<file path="src/rtl/ff_mode_pkg.sv">
// Shared mode encoding for the multi-mode flip-flop bank.
package ff_mode_pkg;
  typedef enum logic [1:0] {
    MODE_JK = 2'b00,
    MODE_SR = 2'b01,
    MODE_D  = 2'b10,
    MODE_T  = 2'b11
  } mode_e;
endpackage

</file>
<file path="src/rtl/ff_mode_cell.sv">
// Next-state logic for one flip-flop of the bank.
// Purely combinational; the bank owns the storage.
module ff_mode_cell
  import ff_mode_pkg::*;
(
  input  logic [1:0] mode,
  input  logic       a,
  input  logic       b,
  input  logic       q,
  output logic       q_next,
  output logic       illegal
);
  always_comb begin
    q_next  = q;
    illegal = 1'b0;
    case (mode_e'(mode))
      MODE_JK: begin
        case ({a, b})
          2'b01:   q_next = 1'b0;
          2'b10:   q_next = 1'b1;
          2'b11:   q_next = ~q;
          default: q_next = q;
        endcase
      end
      MODE_SR: begin
        case ({a, b})
          2'b01:   q_next = 1'b0;
          2'b10:   q_next = 1'b1;
          2'b11:   illegal = 1'b1;
          default: q_next = q;
        endcase
      end
      MODE_D:  q_next = a;
      MODE_T:  q_next = q ^ a;
      default: q_next = q;
    endcase
  end
endmodule

</file>
<file path="src/rtl/ff_mode_bank.sv">
// Bank of WIDTH flip-flops with run-time JK/SR/D/T mode,
// clock enable, change reporting and sticky SR error.
module ff_mode_bank
  import ff_mode_pkg::*;
#(
  parameter int               WIDTH   = 8,
  parameter logic [WIDTH-1:0] RST_VAL = '0
) (
  input  logic             clk,
  input  logic             rst,
  input  logic             en,
  input  logic             mode_ld,
  input  logic [1:0]       mode_in,
  input  logic [WIDTH-1:0] a,
  input  logic [WIDTH-1:0] b,
  input  logic             err_clr,
  output logic [WIDTH-1:0] q,
  output logic [WIDTH-1:0] qn,
  output logic [1:0]       mode,
  output logic [WIDTH-1:0] chg,
  output logic             sr_err
);
  logic [WIDTH-1:0] q_q, q_d;
  logic [WIDTH-1:0] chg_q, chg_d;
  logic [1:0]       mode_q, mode_d;
  logic             sr_err_q, sr_err_d;
  logic [WIDTH-1:0] nxt;
  logic [WIDTH-1:0] ill;

  for (genvar i = 0; i < WIDTH; i++) begin : g_cell
    ff_mode_cell u_cell (
      .mode    (mode_q),
      .a       (a[i]),
      .b       (b[i]),
      .q       (q_q[i]),
      .q_next  (nxt[i]),
      .illegal (ill[i])
    );
  end

  // Mode load ignores en; the cells still see the old mode this cycle.
  always_comb begin
    q_d      = q_q;
    chg_d    = '0;
    sr_err_d = sr_err_q;
    mode_d   = mode_ld ? mode_in : mode_q;
    if (en) begin
      q_d   = nxt;
      chg_d = nxt ^ q_q;
      if (|ill)        sr_err_d = 1'b1;
      else if (err_clr) sr_err_d = 1'b0;
    end
  end

  always_ff @(posedge clk) begin
    if (rst) begin
      q_q      <= RST_VAL;
      chg_q    <= '0;
      mode_q   <= MODE_JK;
      sr_err_q <= 1'b0;
    end else begin
      q_q      <= q_d;
      chg_q    <= chg_d;
      mode_q   <= mode_d;
      sr_err_q <= sr_err_d;
    end
  end

  assign q      = q_q;
  assign qn     = ~q_q;
  assign mode   = mode_q;
  assign chg    = chg_q;
  assign sr_err = sr_err_q;
endmodule

</file>
<file path="config.mk">
export PLATFORM = asap7
export DESIGN_NAME = ff_mode_bank
export DESIGN_NICKNAME = d
export VERILOG_FILES = /design/src/rtl/ff_mode_pkg.sv /design/src/rtl/ff_mode_cell.sv /design/src/rtl/ff_mode_bank.sv
export SDC_FILE = /design/constraint.sdc
export NUM_CORES = 1
export LEC_CHECK = 0
export ABC_AREA = 0
export BUFFER_PORTS_ARGS = -buffer_cell BUFx4_ASAP7_75t_R
export CORE_MARGIN = 1
export CORE_UTILIZATION = 47
export CORNER = TC
export CTS_CLUSTER_SIZE = 30
export DETAILED_ROUTE_END_ITERATION = 8
export PLACE_DENSITY = 0.78
export RECOVER_POWER = 25
export SLEW_MARGIN = 20
export SYNTH_ARGS = -nofsm -noshare
export SYNTH_HDL_FRONTEND = slang
export SYNTH_SLANG_ARGS = --single-unit
</file>
<file path="constraint.sdc">
# times in ps, capacitances in fF
create_clock -name clk -period 195 [get_ports clk]
set_input_delay 19.5 -clock clk [delete_from_list [all_inputs] [get_ports clk]]
set_output_delay 19.5 -clock clk [all_outputs]
set_load 5 [all_outputs]
</file>
## Word level (Yosys, flattened, before mapping)

Index checks and enable logic that the tools add are counted.

| cells by class | value |
|---|---|
| muxes and demuxes | 42 |
| reduce and logical (&&, ||, !) cells | 5 |
| bitwise gates (word level) | 19 |
| equality and inequality tests | 27 |

Operators by type and width:

| operator | count |
|---|---|
| 2-bit equality test (second input constant) | 18 |
| 1-bit case mux with 4 select lines | 8 |
| 1-bit case mux with 3 select lines | 8 |
| 2-bit by 1-bit equality test with 1-bit output (second input constant) | 9 |
| 1-bit 2-to-1 mux | 18 |
| 1-bit case mux with 2 select lines | 8 |
| 1-bit inverter | 9 |
| 8-bit inverter | 1 |
| 8-bit OR reduction | 1 |
| 1-bit bitwise XOR | 8 |
| 8-bit bitwise XOR | 1 |
| 2-bit logical NOT | 1 |
| 2-bit AND reduction | 1 |
| 2-bit nonzero test | 1 |
| 2-bit OR reduction | 1 |

| word-level totals | value |
|---|---|
| input bits | 23 |
| register bits after elaboration | 19 |
| output and inout bits | 27 |

## Longest topological paths before layout

Gate-level depths: netlist (run 1).

| logic depth | value |
|---|---|
| word-level depth | 6 |
| gate-level depth with buffers | 5 |
| gate-level depth less buffers | 4 |

## Cells and area by module

Synthesis (run 1) repeated with hierarchy kept, for this count alone.

| second synthesis, totals | value |
|---|---|
| cells, all modules | 174 |
| area total of the unflattened synthesis | 19.931 um^2 |

Modules (own cells, without submodules):

| module | instances | cells an instance | area an instance (um^2) |
|---|---|---|---|
| ff_mode_bank | 1 | 94 | 12.116 |
| ff_mode_cell | 8 | 10 | 0.977 |

## Least setup slack after synthesis (run 1)

Ideal clock, no wire load.

| path | value |
|---|---|
| path kind | register -> register |
| start point | register q_q[3] (netlist: q[3]) |
| end point | register q_q[3] (netlist: q[3]) |
| clock period less this slack | 226.5 ps |
| stages on the path, launching flop included | 5 |
| buffers on the path | 0 |
| setup slack | -31.5 ps |
| arrival | 206.1 ps |
| path through | DFFHQNx1 INVx1 OA21x2 OA222x2 AO32x1 |

| between the ends | value |
|---|---|
| longest elaborated chain between the ends | 3 |
| elaborated cells on any way between the ends | 5 |
| classes of those cells | mux: 3; bitwise: 2 |

Ends and longest elaborated chain:

| item | RTL line | source |
|---|---|---|
| start: declaration | ff_mode_bank.sv:23 | `logic [WIDTH-1:0] q_q, q_d;` |
| start signal: assignment | ff_mode_bank.sv:62 | `q_q <= q_d;` |
| 1-bit inverter | ff_mode_cell.sv:21 | `2'b11: q_next = ~q;` |
| 1-bit case mux with 3 select lines | ff_mode_cell.sv:18 | `case ({a, b})` |
| 1-bit case mux with 4 select lines (*) | ff_mode_cell.sv:16 | `case (mode_e'(mode))` |

Every way passes the cells marked *; elsewhere a longest branch is shown, timed or not.
A chain may end at the register's enable or synchronous reset.

## Final worst setup path (run 1)

| path | value |
|---|---|
| start point | register mode_q[1] (netlist: mode[1]) |
| end point | register q_q[1] (netlist: q[1]) |

| between the ends | value |
|---|---|
| longest elaborated chain between the ends | 2 |
| elaborated cells on any way between the ends | 5 |
| classes of those cells | eq/ne: 3; mux: 1; reduce/logical: 1 |

Ends and longest elaborated chain:

| item | RTL line | source |
|---|---|---|
| start: declaration | ff_mode_bank.sv:25 | `logic [1:0] mode_q, mode_d;` |
| start signal: assignment | ff_mode_bank.sv:64 | `mode_q <= mode_d;` |
| 2-bit equality test (tied with other cells) | ff_mode_cell.sv:16 |  |
| 1-bit case mux with 4 select lines (*) | ff_mode_cell.sv:16 |  |

Marked as above.

==> results of run 1 <==
-- flip-flops by register name (all words and copies together) (netlist names) --
name,cells
chg,8
q,8
sr_err,1
mode,2
-- per-layer routing --
layer / vias up / GRT usage [%] / part of all wire (%)
M1: 787 / - / -
M7: - / 0 / 0
M3: 162 / 20.4 / 51
M5: 0 / 3.66 / 4.4
M2: 1052 / 19.4 / 32
M4: 32 / 3.49 / 12
M6: 0 / 0 / 0
-- path summary, 6_finish.rpt --
check / from / to / depth (start not counted)
worst max-delay path: mode[1] / q[1] / 5
worst min-delay path: err_clr / sr_err / 3
worst min register to register: sr_err / sr_err / 2
worst max register to register: mode[1] / q[1] / 5
-- area by class of cell --
class                   count  area, um^2
clock buffers               4       0.292
fillers                   190        9.51
multi-input cells         113        11.9
flip-flops and latches     19        5.66
well taps                  46        1.34
inverters                  32        1.65
repair buffers             90        9.91
-- repair_timing --
item / CTS / global route
hold endpoints to repair: 1 / 0
setup endpoints to repair: 24 / 29
resized for setup: 17 / 19
hold buffers: 1 / 0
pin swaps: 15 / 7
cloned: 0 / 0
setup buffers: 18 / 7
-- metrics by stage --
| step | setup TNS [ps] | instance area, um^2 | worst slack [ps] | total power [mW] |
|---|---|---|---|---|
| 3_5_place_dp | -193 | 26.8 | -17.4 | 0.271 |
| 3_3_place_gp | -124 | 26.8 | -11.9 | 0.268 |
| 5_1_grt | -355 | 30.7 | -26.9 | 0.363 |
| 6_report | -269 | 30.7 | -23.2 | 0.356 |
| 4_1_cts | -243 | 29.5 | -20.7 | 0.342 |
| 2_1_floorplan | -59.2 | 20.5 | -9.70 | 0.226 |
-- power by group through the flow --
stage / combinational [mW] / clock (mW) / sequential, mW
2_1_floorplan: 0.0821 / 0 / 0.144
5_1_grt: 0.170 / 0.0605 / 0.132
3_3_place_gp: 0.131 / 0 / 0.137
6_report: 0.165 / 0.0593 / 0.132
4_1_cts: 0.153 / 0.0580 / 0.131
3_5_place_dp: 0.133 / 0 / 0.138
-- synth_stat cells (5+ instances only) --
library cell / n / area (um^2)
INVx1_ASAP7_75t_R: 31 / 1.36
DFFHQNx1_ASAP7_75t_R: 19 / 5.54
NAND2x1_ASAP7_75t_R: 18 / 1.57
OA211x2_ASAP7_75t_R: 14 / 1.63
OR3x1_ASAP7_75t_R: 13 / 1.14
BUFx2_ASAP7_75t_R: 12 / 0.875
NOR2x1_ASAP7_75t_R: 8 / 0.700
AND2x2_ASAP7_75t_R: 7 / 0.612
AO21x1_ASAP7_75t_R: 7 / 0.612
AO32x1_ASAP7_75t_R: 7 / 0.816
AOI21x1_ASAP7_75t_R: 7 / 0.816
AND4x1_ASAP7_75t_R: 5 / 0.510
-- cell families after synthesis --
kind of cell	share of synthesized area [%]
and+or+nand+nor	25.5
AOI/OAI and AO/OA	33.4
DFF	27.6
buffers and inverters	13.4
-- critical path, delay by kind of cell, from the launching register on --
kind	cells	cell delay (ps)
simple gates	1	37
buf+inv	2	49
flops	1	63
compound gates	2	71
==> metrics, run 1 <==
status complete, but fails checks; violated checks negative setup slack; post-layout util 76.4%; Post-Synthesis Cell Area 20.1 um^2; number of buffers added by the clock tree synthesis step 3; overall routing resource usage 9.66%; slew margin rel. 77.7%; least setup slack across all paths after layout -23.2 ps; net switching power approximately 0.12 mW; layout cell share with drive strength beyond 1 56.6%; post-synthesis average cell area 0.113 um^2; routed wl M3 roughly 290 um; worst-case vdd ir drop 4900 uV; n_diodes 0; buffer cell driving the clock tree root BUFx2_ASAP7_75t_R; period utilisation layout 112%; worst path arrival time 268 ps; FF+latch count, synth 19; final hold slack 3.39 ps; Top FF cell, synth DFFHQNx1_ASAP7_75t_R; placed wire-length estimate 403 um; area inside the core boundary around 40 um^2; count of final setup violators 20; internal cell power 0.232 mW; DRC violation total after the first TritonRoute iteration 24; clock tree from TritonCTS built; global-route wire length before repair 871 um; amount of wire on M4 after detailed routing 71 um; Routed Wire Length 573 um; horizontal extent of the die 8.53 um; Cells after Synth 178; clock network latency to the later pin of the worst-skew pair 47 ps; data required time at the worst endpoint roughly 240 ps; cell breakdown of the critical path BUFx6f > BUFx6f > OR4x1 > OA211x2 > AO32x1; via count of the first global-routing pass 1,976; number of cells after detailed placement 274; hold violation count in the final report 0; layout-stage area growth over the synthesis result 53.2%; Reg2Reg Setup Slack -23 ps; Pwr Density 11,600 nW/um^2; clk sinks 19; Setup crit end kind flip-flop; routed wirelength normalized by instance count approximately 1.9 um; length of routed wiring on M2 about 180 um; slew at the pin closest to its max-slew limit 71.4 ps; starting density of the core 49.9%; largest net degree at the start of global routing 12; crit start category flip-flop; biggest cell delay along the critical path 63 ps; Final nets approximately 280; power share of the clock group 16.6%; final clock skew 3.40 ps; Comb power frac 46.3%; number of buffers on the longest clock path 2; Max Fanout on Critical Path 8; IO Pins 50; sequential fraction of the synthesis area 27.6%; post-synthesis cell type count 25; Critical Path Slowest Stage Cell DFFHQNx1_ASAP7_75t_R; average vias per placed instance 6.69; Clock H-tree levels 1; setup repair after global routing missed its margin true; Leak 32.6 nW; most used cell, CP BUFx6f_ASAP7_75t_R; Switching Fraction 34.8%; max-slew violation count 0; full die area 72.8 um^2; commonest non-fill, non-tap cells in the layout 39 x BUFx4_ASAP7_75t_R, 24 x BUFx3_ASAP7_75t_R, 23 x INVx1_ASAP7_75t_R; number of buffers added on ports 49; Flop pwr share 37.0%; 1st-pass router iterations 4; final critical-path required period 218 ps; worst hold path type primary input to flip-flop; fraction of registers with async set or reset after synthesis 0%; nets in the synthesized netlist 201; chip height between 8 and 9 um; Max-cap violations 0; Final GP Congestion 0.527; aggregate global routing overflow 0; clock-pin slew on the worst setup and hold paths 35 ps; number of nets with antenna violations after routing 0; class of the most critical setup path flip-flop to flip-flop; Warnings, synthesis 1; std cell rows 23; most common cell after layout, fill and taps aside BUFx4_ASAP7_75t_R; number of cells in the finished layout apart from fillers 304; number of remaining DRC errors 0; max frequency ~4600 MHz; vias after detailed routing 2,033
No activity file was read; power rests on OpenSTA's default activity.
==> run 2, diff against run 1 <==
Settings changed: RECOVER_POWER 25 to not set, SETUP_SLACK_MARGIN set to 5.0.
==> metrics, run 2 (synthesis gave the netlist of run 1 again) <==
average vias per placed instance 6.57; worst hold endpoint q[6]; clock network latency to the later pin of the worst-skew pair 49 ps; period utilisation layout 115%; number of buffers added on ports between 40 and 50; final clock skew 4.46 ps; Pwr Density 12,000 nW/um^2; count of final setup violators 19; chip height 8.53 um; number of cells in the finished layout apart from fillers between 300 and 400; placed wire-length estimate 397 um; slew margin rel. 77.8%; class of the most critical setup path flip-flop to flip-flop; Final nets 289; DRC violation total after the first TritonRoute iteration 47; Critical Path Slowest Stage Cell DFFHQNx1_ASAP7_75t_R; global-route wire length before repair 890 um; crit start category flip-flop; Leak 34.0 nW; Clock H-tree levels 1; area inside the core boundary 40.2 um^2; Hold Path Stages 3; number of buffers on the longest clock path 2; Final GP Congestion approximately 0.5; buffer cell driving the clock tree root BUFx2_ASAP7_75t_R; Reg2Reg Setup Slack -29 ps; largest net degree at the start of global routing 12; layout-stage area growth over the synthesis result 58.4%; status complete, but fails checks; worst path arrival time 273 ps; commonest non-fill, non-tap cells in the layout 35 x BUFx4_ASAP7_75t_R, 32 x BUFx3_ASAP7_75t_R, 23 x INVx1_ASAP7_75t_R; std cell rows 23; clock-pin slew on the worst setup and hold paths 38 ps; final hold slack 5.20 ps; number of cells after detailed placement approximately 280; design area 31.8 um^2; starting density of the core 49.9%; layout cell share with drive strength beyond 1 59.2%; placed inst area 26.9 um^2; Routed Wire Length between 500 and 600 um; via count of the first global-routing pass 1,996; vias after detailed routing 2,043; min-delay src en; 1st-pass router iterations 3; worst-case vdd ir drop 4770 uV; max-slew violation count 0; number of cells on the worst reg-to-reg path 5; violated checks negative setup slack; number of nets with antenna violations after routing 0; setup repair after global routing missed its margin true; aggregate global routing overflow 0; horizontal extent of the die around 8.5 um; slew at the pin closest to its max-slew limit 71.0 ps; endpoint of the worst-slack reg-to-reg timing path q[1]; number of buffers added by the clock tree synthesis step 3; full die area 72.8 um^2; final critical-path required period 224 ps; most common cell after layout, fill and taps aside BUFx4_ASAP7_75t_R; clk sinks 19; cell breakdown of the critical path BUFx3 > BUFx6f > OR4x1 > OA211x2 > AO32x1; final-layout setup total negative slack -313 ps; hold violation count in the final report 0; routed wirelength normalized by instance count approximately 1.8 um; clock tree from TritonCTS built; IO Pins 50; worst hold path type primary input to flip-flop; overall routing resource usage around a tenth; Max Fanout on Critical Path 5; post-layout util 79.0%; max frequency 4460 MHz; Setup crit end kind flip-flop; Max-cap violations 0; number of remaining DRC errors 0; biggest cell delay along the critical path 68 ps; least setup slack across all paths after layout -29.2 ps; RR Startpoint mode[1]; n_diodes 0; data required time at the worst endpoint 243 ps
## run 2: cell types whose count changed in the layout (fill, tap and decap cells not counted), sizes merged
cell	previous run	this run
BUF	94	101
## run 2: layer usage
metal / part of all wire (%) / wire, um / track usage, %
M2: 33 / 189 / 20.0
M3: 52 / 297 / 21.8
M4: 10 / 57 / 2.78
M5: 4.4 / 25 / 3.29
M6: 0 / 0 / 0
M7: 0 / 0 / 0
## run 2: layout make-up
| type | count | area (um^2) |
|---|---|---|
| Multi-Input combinational cell | 113 | 12.2 |
| Timing Repair Buffer | 97 | 10.5 |
| Fill cell | 175 | 8.46 |
| Sequential cell | 19 | 5.66 |
| Inverter | 32 | 1.65 |
| Tap cell | 46 | 1.34 |
| Clock buffer | 4 | 0.423 |
## run 2: worst max-delay path, delay by kind of cell (launching register included)
family | cells | cell delay, ps
flops | 1 | 68
simple gates | 1 | 36
buf+inv | 2 | 49
compound gates | 2 | 69
## run 2: per-stage QoR
stage               power (mW)  setup WS [ps]
floorplan                0.226          -9.70
global placement         0.269          -9.92
detailed placement       0.271          -13.2
CTS                      0.370          -26.4
global route             0.390          -33.8
finish                   0.381          -29.2
## run 2: worst max path at each step
stage,start,to,slack [ps],depth (start not counted)
2_1_floorplan,mode[0],q[2],-10,4
3_3_place_gp,mode[1],q[3],-10,5
3_5_place_dp,mode[1],q[4],-13,5
4_1_cts,mode[1],q[1],-26,5
5_1_grt,mode[1],mode[1],-34,4
6_report,mode[1],q[1],-29,5
## run 2: timing repair
action / CTS / global route
hold buffers: 1 / 1
endpoints found under the hold margin: 1 / 1
setup endpoints to repair: 27 / 31
setup buffers: 25 / 4
resized for setup: 34 / 15
cloned: 1 / 0
pin swaps: 15 / 11
## run 2: report_power, final
group	leakage, nW	total (mW)	switching (mW)	internal (mW)
logic	28.8	0.171	0.0810	0.0903
registers	4.69	0.132	0.00685	0.125
clock network	0.512	0.0778	0.0405	0.0374
total	34.0	0.381	0.128	0.253
==> run 3, diff against run 2 <==
Settings changed: CTS_BUF_LIST set to BUFx8_ASAP7_75t_R BUFx16f_ASAP7_75t_R.
==> metrics, run 3 (synthesis gave the netlist of run 1 again) <==
Hold Path Stages 3; combined area of the multi-input logic cells 12.2 um^2; average vias per placed instance about 6.6; area inside the core boundary 40.2 um^2; Setup WS pre-CTS -13.2 ps; Leak 30.9 nW; RR Startpoint mode[0]; power share of the clock group 24.4%; count of final setup violators 17; number of buffers added by the clock tree synthesis step 3; Max Fanout on Critical Path 4; layout cell share with drive strength beyond 1 57.6%; min-delay src rst; least setup slack across all paths after layout -18.9 ps; violated checks negative setup slack; endpoint of the worst-slack reg-to-reg timing path q[4]; buffer cell driving the clock tree root BUFx8_ASAP7_75t_R; starting density of the core 49.9%; Routed Wire Length ~550 um; horizontal extent of the die between 8 and 9 um; std cell rows 23; number of cells on the worst reg-to-reg path 5; max-slew violation count 0; full die area 72.8 um^2; Fillers ~190; hold violation count in the final report 0; aggregate global routing overflow 0; DRC violation total after the first TritonRoute iteration 48; number of buffers added on ports 49; status complete, but fails checks; largest net degree at the start of global routing 12; IO Pins 50; worst path arrival time 256 ps; internal cell power 0.259 mW; clock tree from TritonCTS built; final critical-path required period approximately 210 ps; 1st-pass router iterations 4; worst hold endpoint q[6]; Reg2Reg Setup Slack -19 ps; Pwr Density 12,700 nW/um^2; global-route wire length before repair 835 um; data required time at the worst endpoint 237 ps; Comb power frac 40.8%; period utilisation layout 110%; net switching power 0.125 mW; final clock skew 1.45 ps; clock-pin slew on the worst setup and hold paths around 15 ps; max frequency roughly 4700 MHz; Flop pwr share 34.8%; chip height 8.53 um; number of buffers on the longest clock path 2; clock network latency to the later pin of the worst-skew pair 45 ps; clk sinks 19; layout-stage area growth over the synthesis result 50.4%; slew margin rel. 77.3%; Clock H-tree levels 1; slew at the pin closest to its max-slew limit 72.7 ps; placed wire-length estimate around 400 um; Max-cap violations 0; n_diodes 0; number of remaining DRC errors 0; via count of the first global-routing pass approximately 1,900; overall routing resource usage 9.29%; Final nets ~270; hold buffer count at cts 0; crit start category flip-flop; final-layout setup total negative slack -197 ps; vias after detailed routing 1,955; routed wirelength normalized by instance count around 1.9 um; Storage cell area 5.66 um^2; Switching Fraction 32.5%; worst hold path type primary input to flip-flop; Setup crit end kind flip-flop; class of the most critical setup path flip-flop to flip-flop; most common cell after layout, fill and taps aside BUFx4_ASAP7_75t_R; number of nets with antenna violations after routing 0; Final GP Congestion 0.506; commonest non-fill, non-tap cells in the layout 40 x BUFx4_ASAP7_75t_R, 23 x BUFx3_ASAP7_75t_R, 22 x INVx1_ASAP7_75t_R; worst-case vdd ir drop 5350 uV; setup repair after global routing missed its margin true
## run 3: cell types whose count changed in the layout (fill, tap and decap cells not counted), sizes merged
| cell | delta |
|---|---|
| INV | +1 |
| BUF | -16 |
## run 3: cell type report
cell class	count	area share, %
tap	46	4.44
clock inverter	1	0.193
inverter	32	5.51
sequential	19	18.7
multi-input combinational	113	40.5
clock buffer	3	1.74
timing repair buffer	82	28.8
## run 3: worst max-delay path by stage
stage               depth (start not counted)     from      end  slack (ps)
CTS                                         5  mode[1]     q[7]         -15
finish                                      5  mode[0]     q[4]         -19
floorplan                                   4  mode[0]     q[2]         -10
detailed placement                          5  mode[1]     q[4]         -13
global placement                            5  mode[1]     q[3]         -10
global route                                4  mode[1]  mode[1]         -23
## run 3: metrics by stage
stage | power, mW | util, % | hold WS [ps] | cell area, um^2 | std cells
2_1_floorplan | 0.226 | - | 26.4 | 20.5 | 178
3_3_place_gp | 0.269 | 66.8 | 50.7 | 26.9 | 275
3_5_place_dp | 0.271 | 66.8 | 50.5 | 26.9 | 275
4_1_cts | 0.373 | 71.8 | 3.64 | 28.9 | 288
5_1_grt | 0.394 | 75.0 | 4.57 | 30.2 | 296
6_report | 0.384 | 75.0 | 4.09 | 30.2 | 296
## run 3: worst max-delay path, stage by stage (launching register included)
cell,delay (ps)
DFFHQNx1_ASAP7_75t_R,65
BUFx3_ASAP7_75t_R,31
NAND2x2_ASAP7_75t_R,13
OR3x1_ASAP7_75t_R,32
OA211x2_ASAP7_75t_R,39
AO32x1_ASAP7_75t_R,30
## run 3: power by group through the flow
stage                     Combinational (mW)  Sequential, mW  Clock [mW]
after CTS                              0.145           0.134      0.0947
after floorplan                       0.0821           0.144           0
final                                  0.157           0.134      0.0936
after global routing                   0.162           0.134      0.0981
after detailed placement               0.133           0.138           0
after global placement                 0.131           0.137           0
## run 3: repair_timing
action                                  CTS  global route
gates cloned                              1             0
gates resized for setup                  17            17
setup buffers                             8             8
endpoints found under the setup margin   23            27
pin swaps                                13            15
## run 3: layer usage
metal / wire, um / vias up / GRT usage [%] / part of all wire, %
M6: 0 / 0 / 0 / 0
M1: - / 771 / - / -
M7: 0 / - / 0 / 0
M2: 177 / 1007 / 18.1 / 32
M5: 23 / 0 / 2.79 / 4.2
M3: 288 / 151 / 20.8 / 53
M4: 59 / 26 / 3.13 / 11
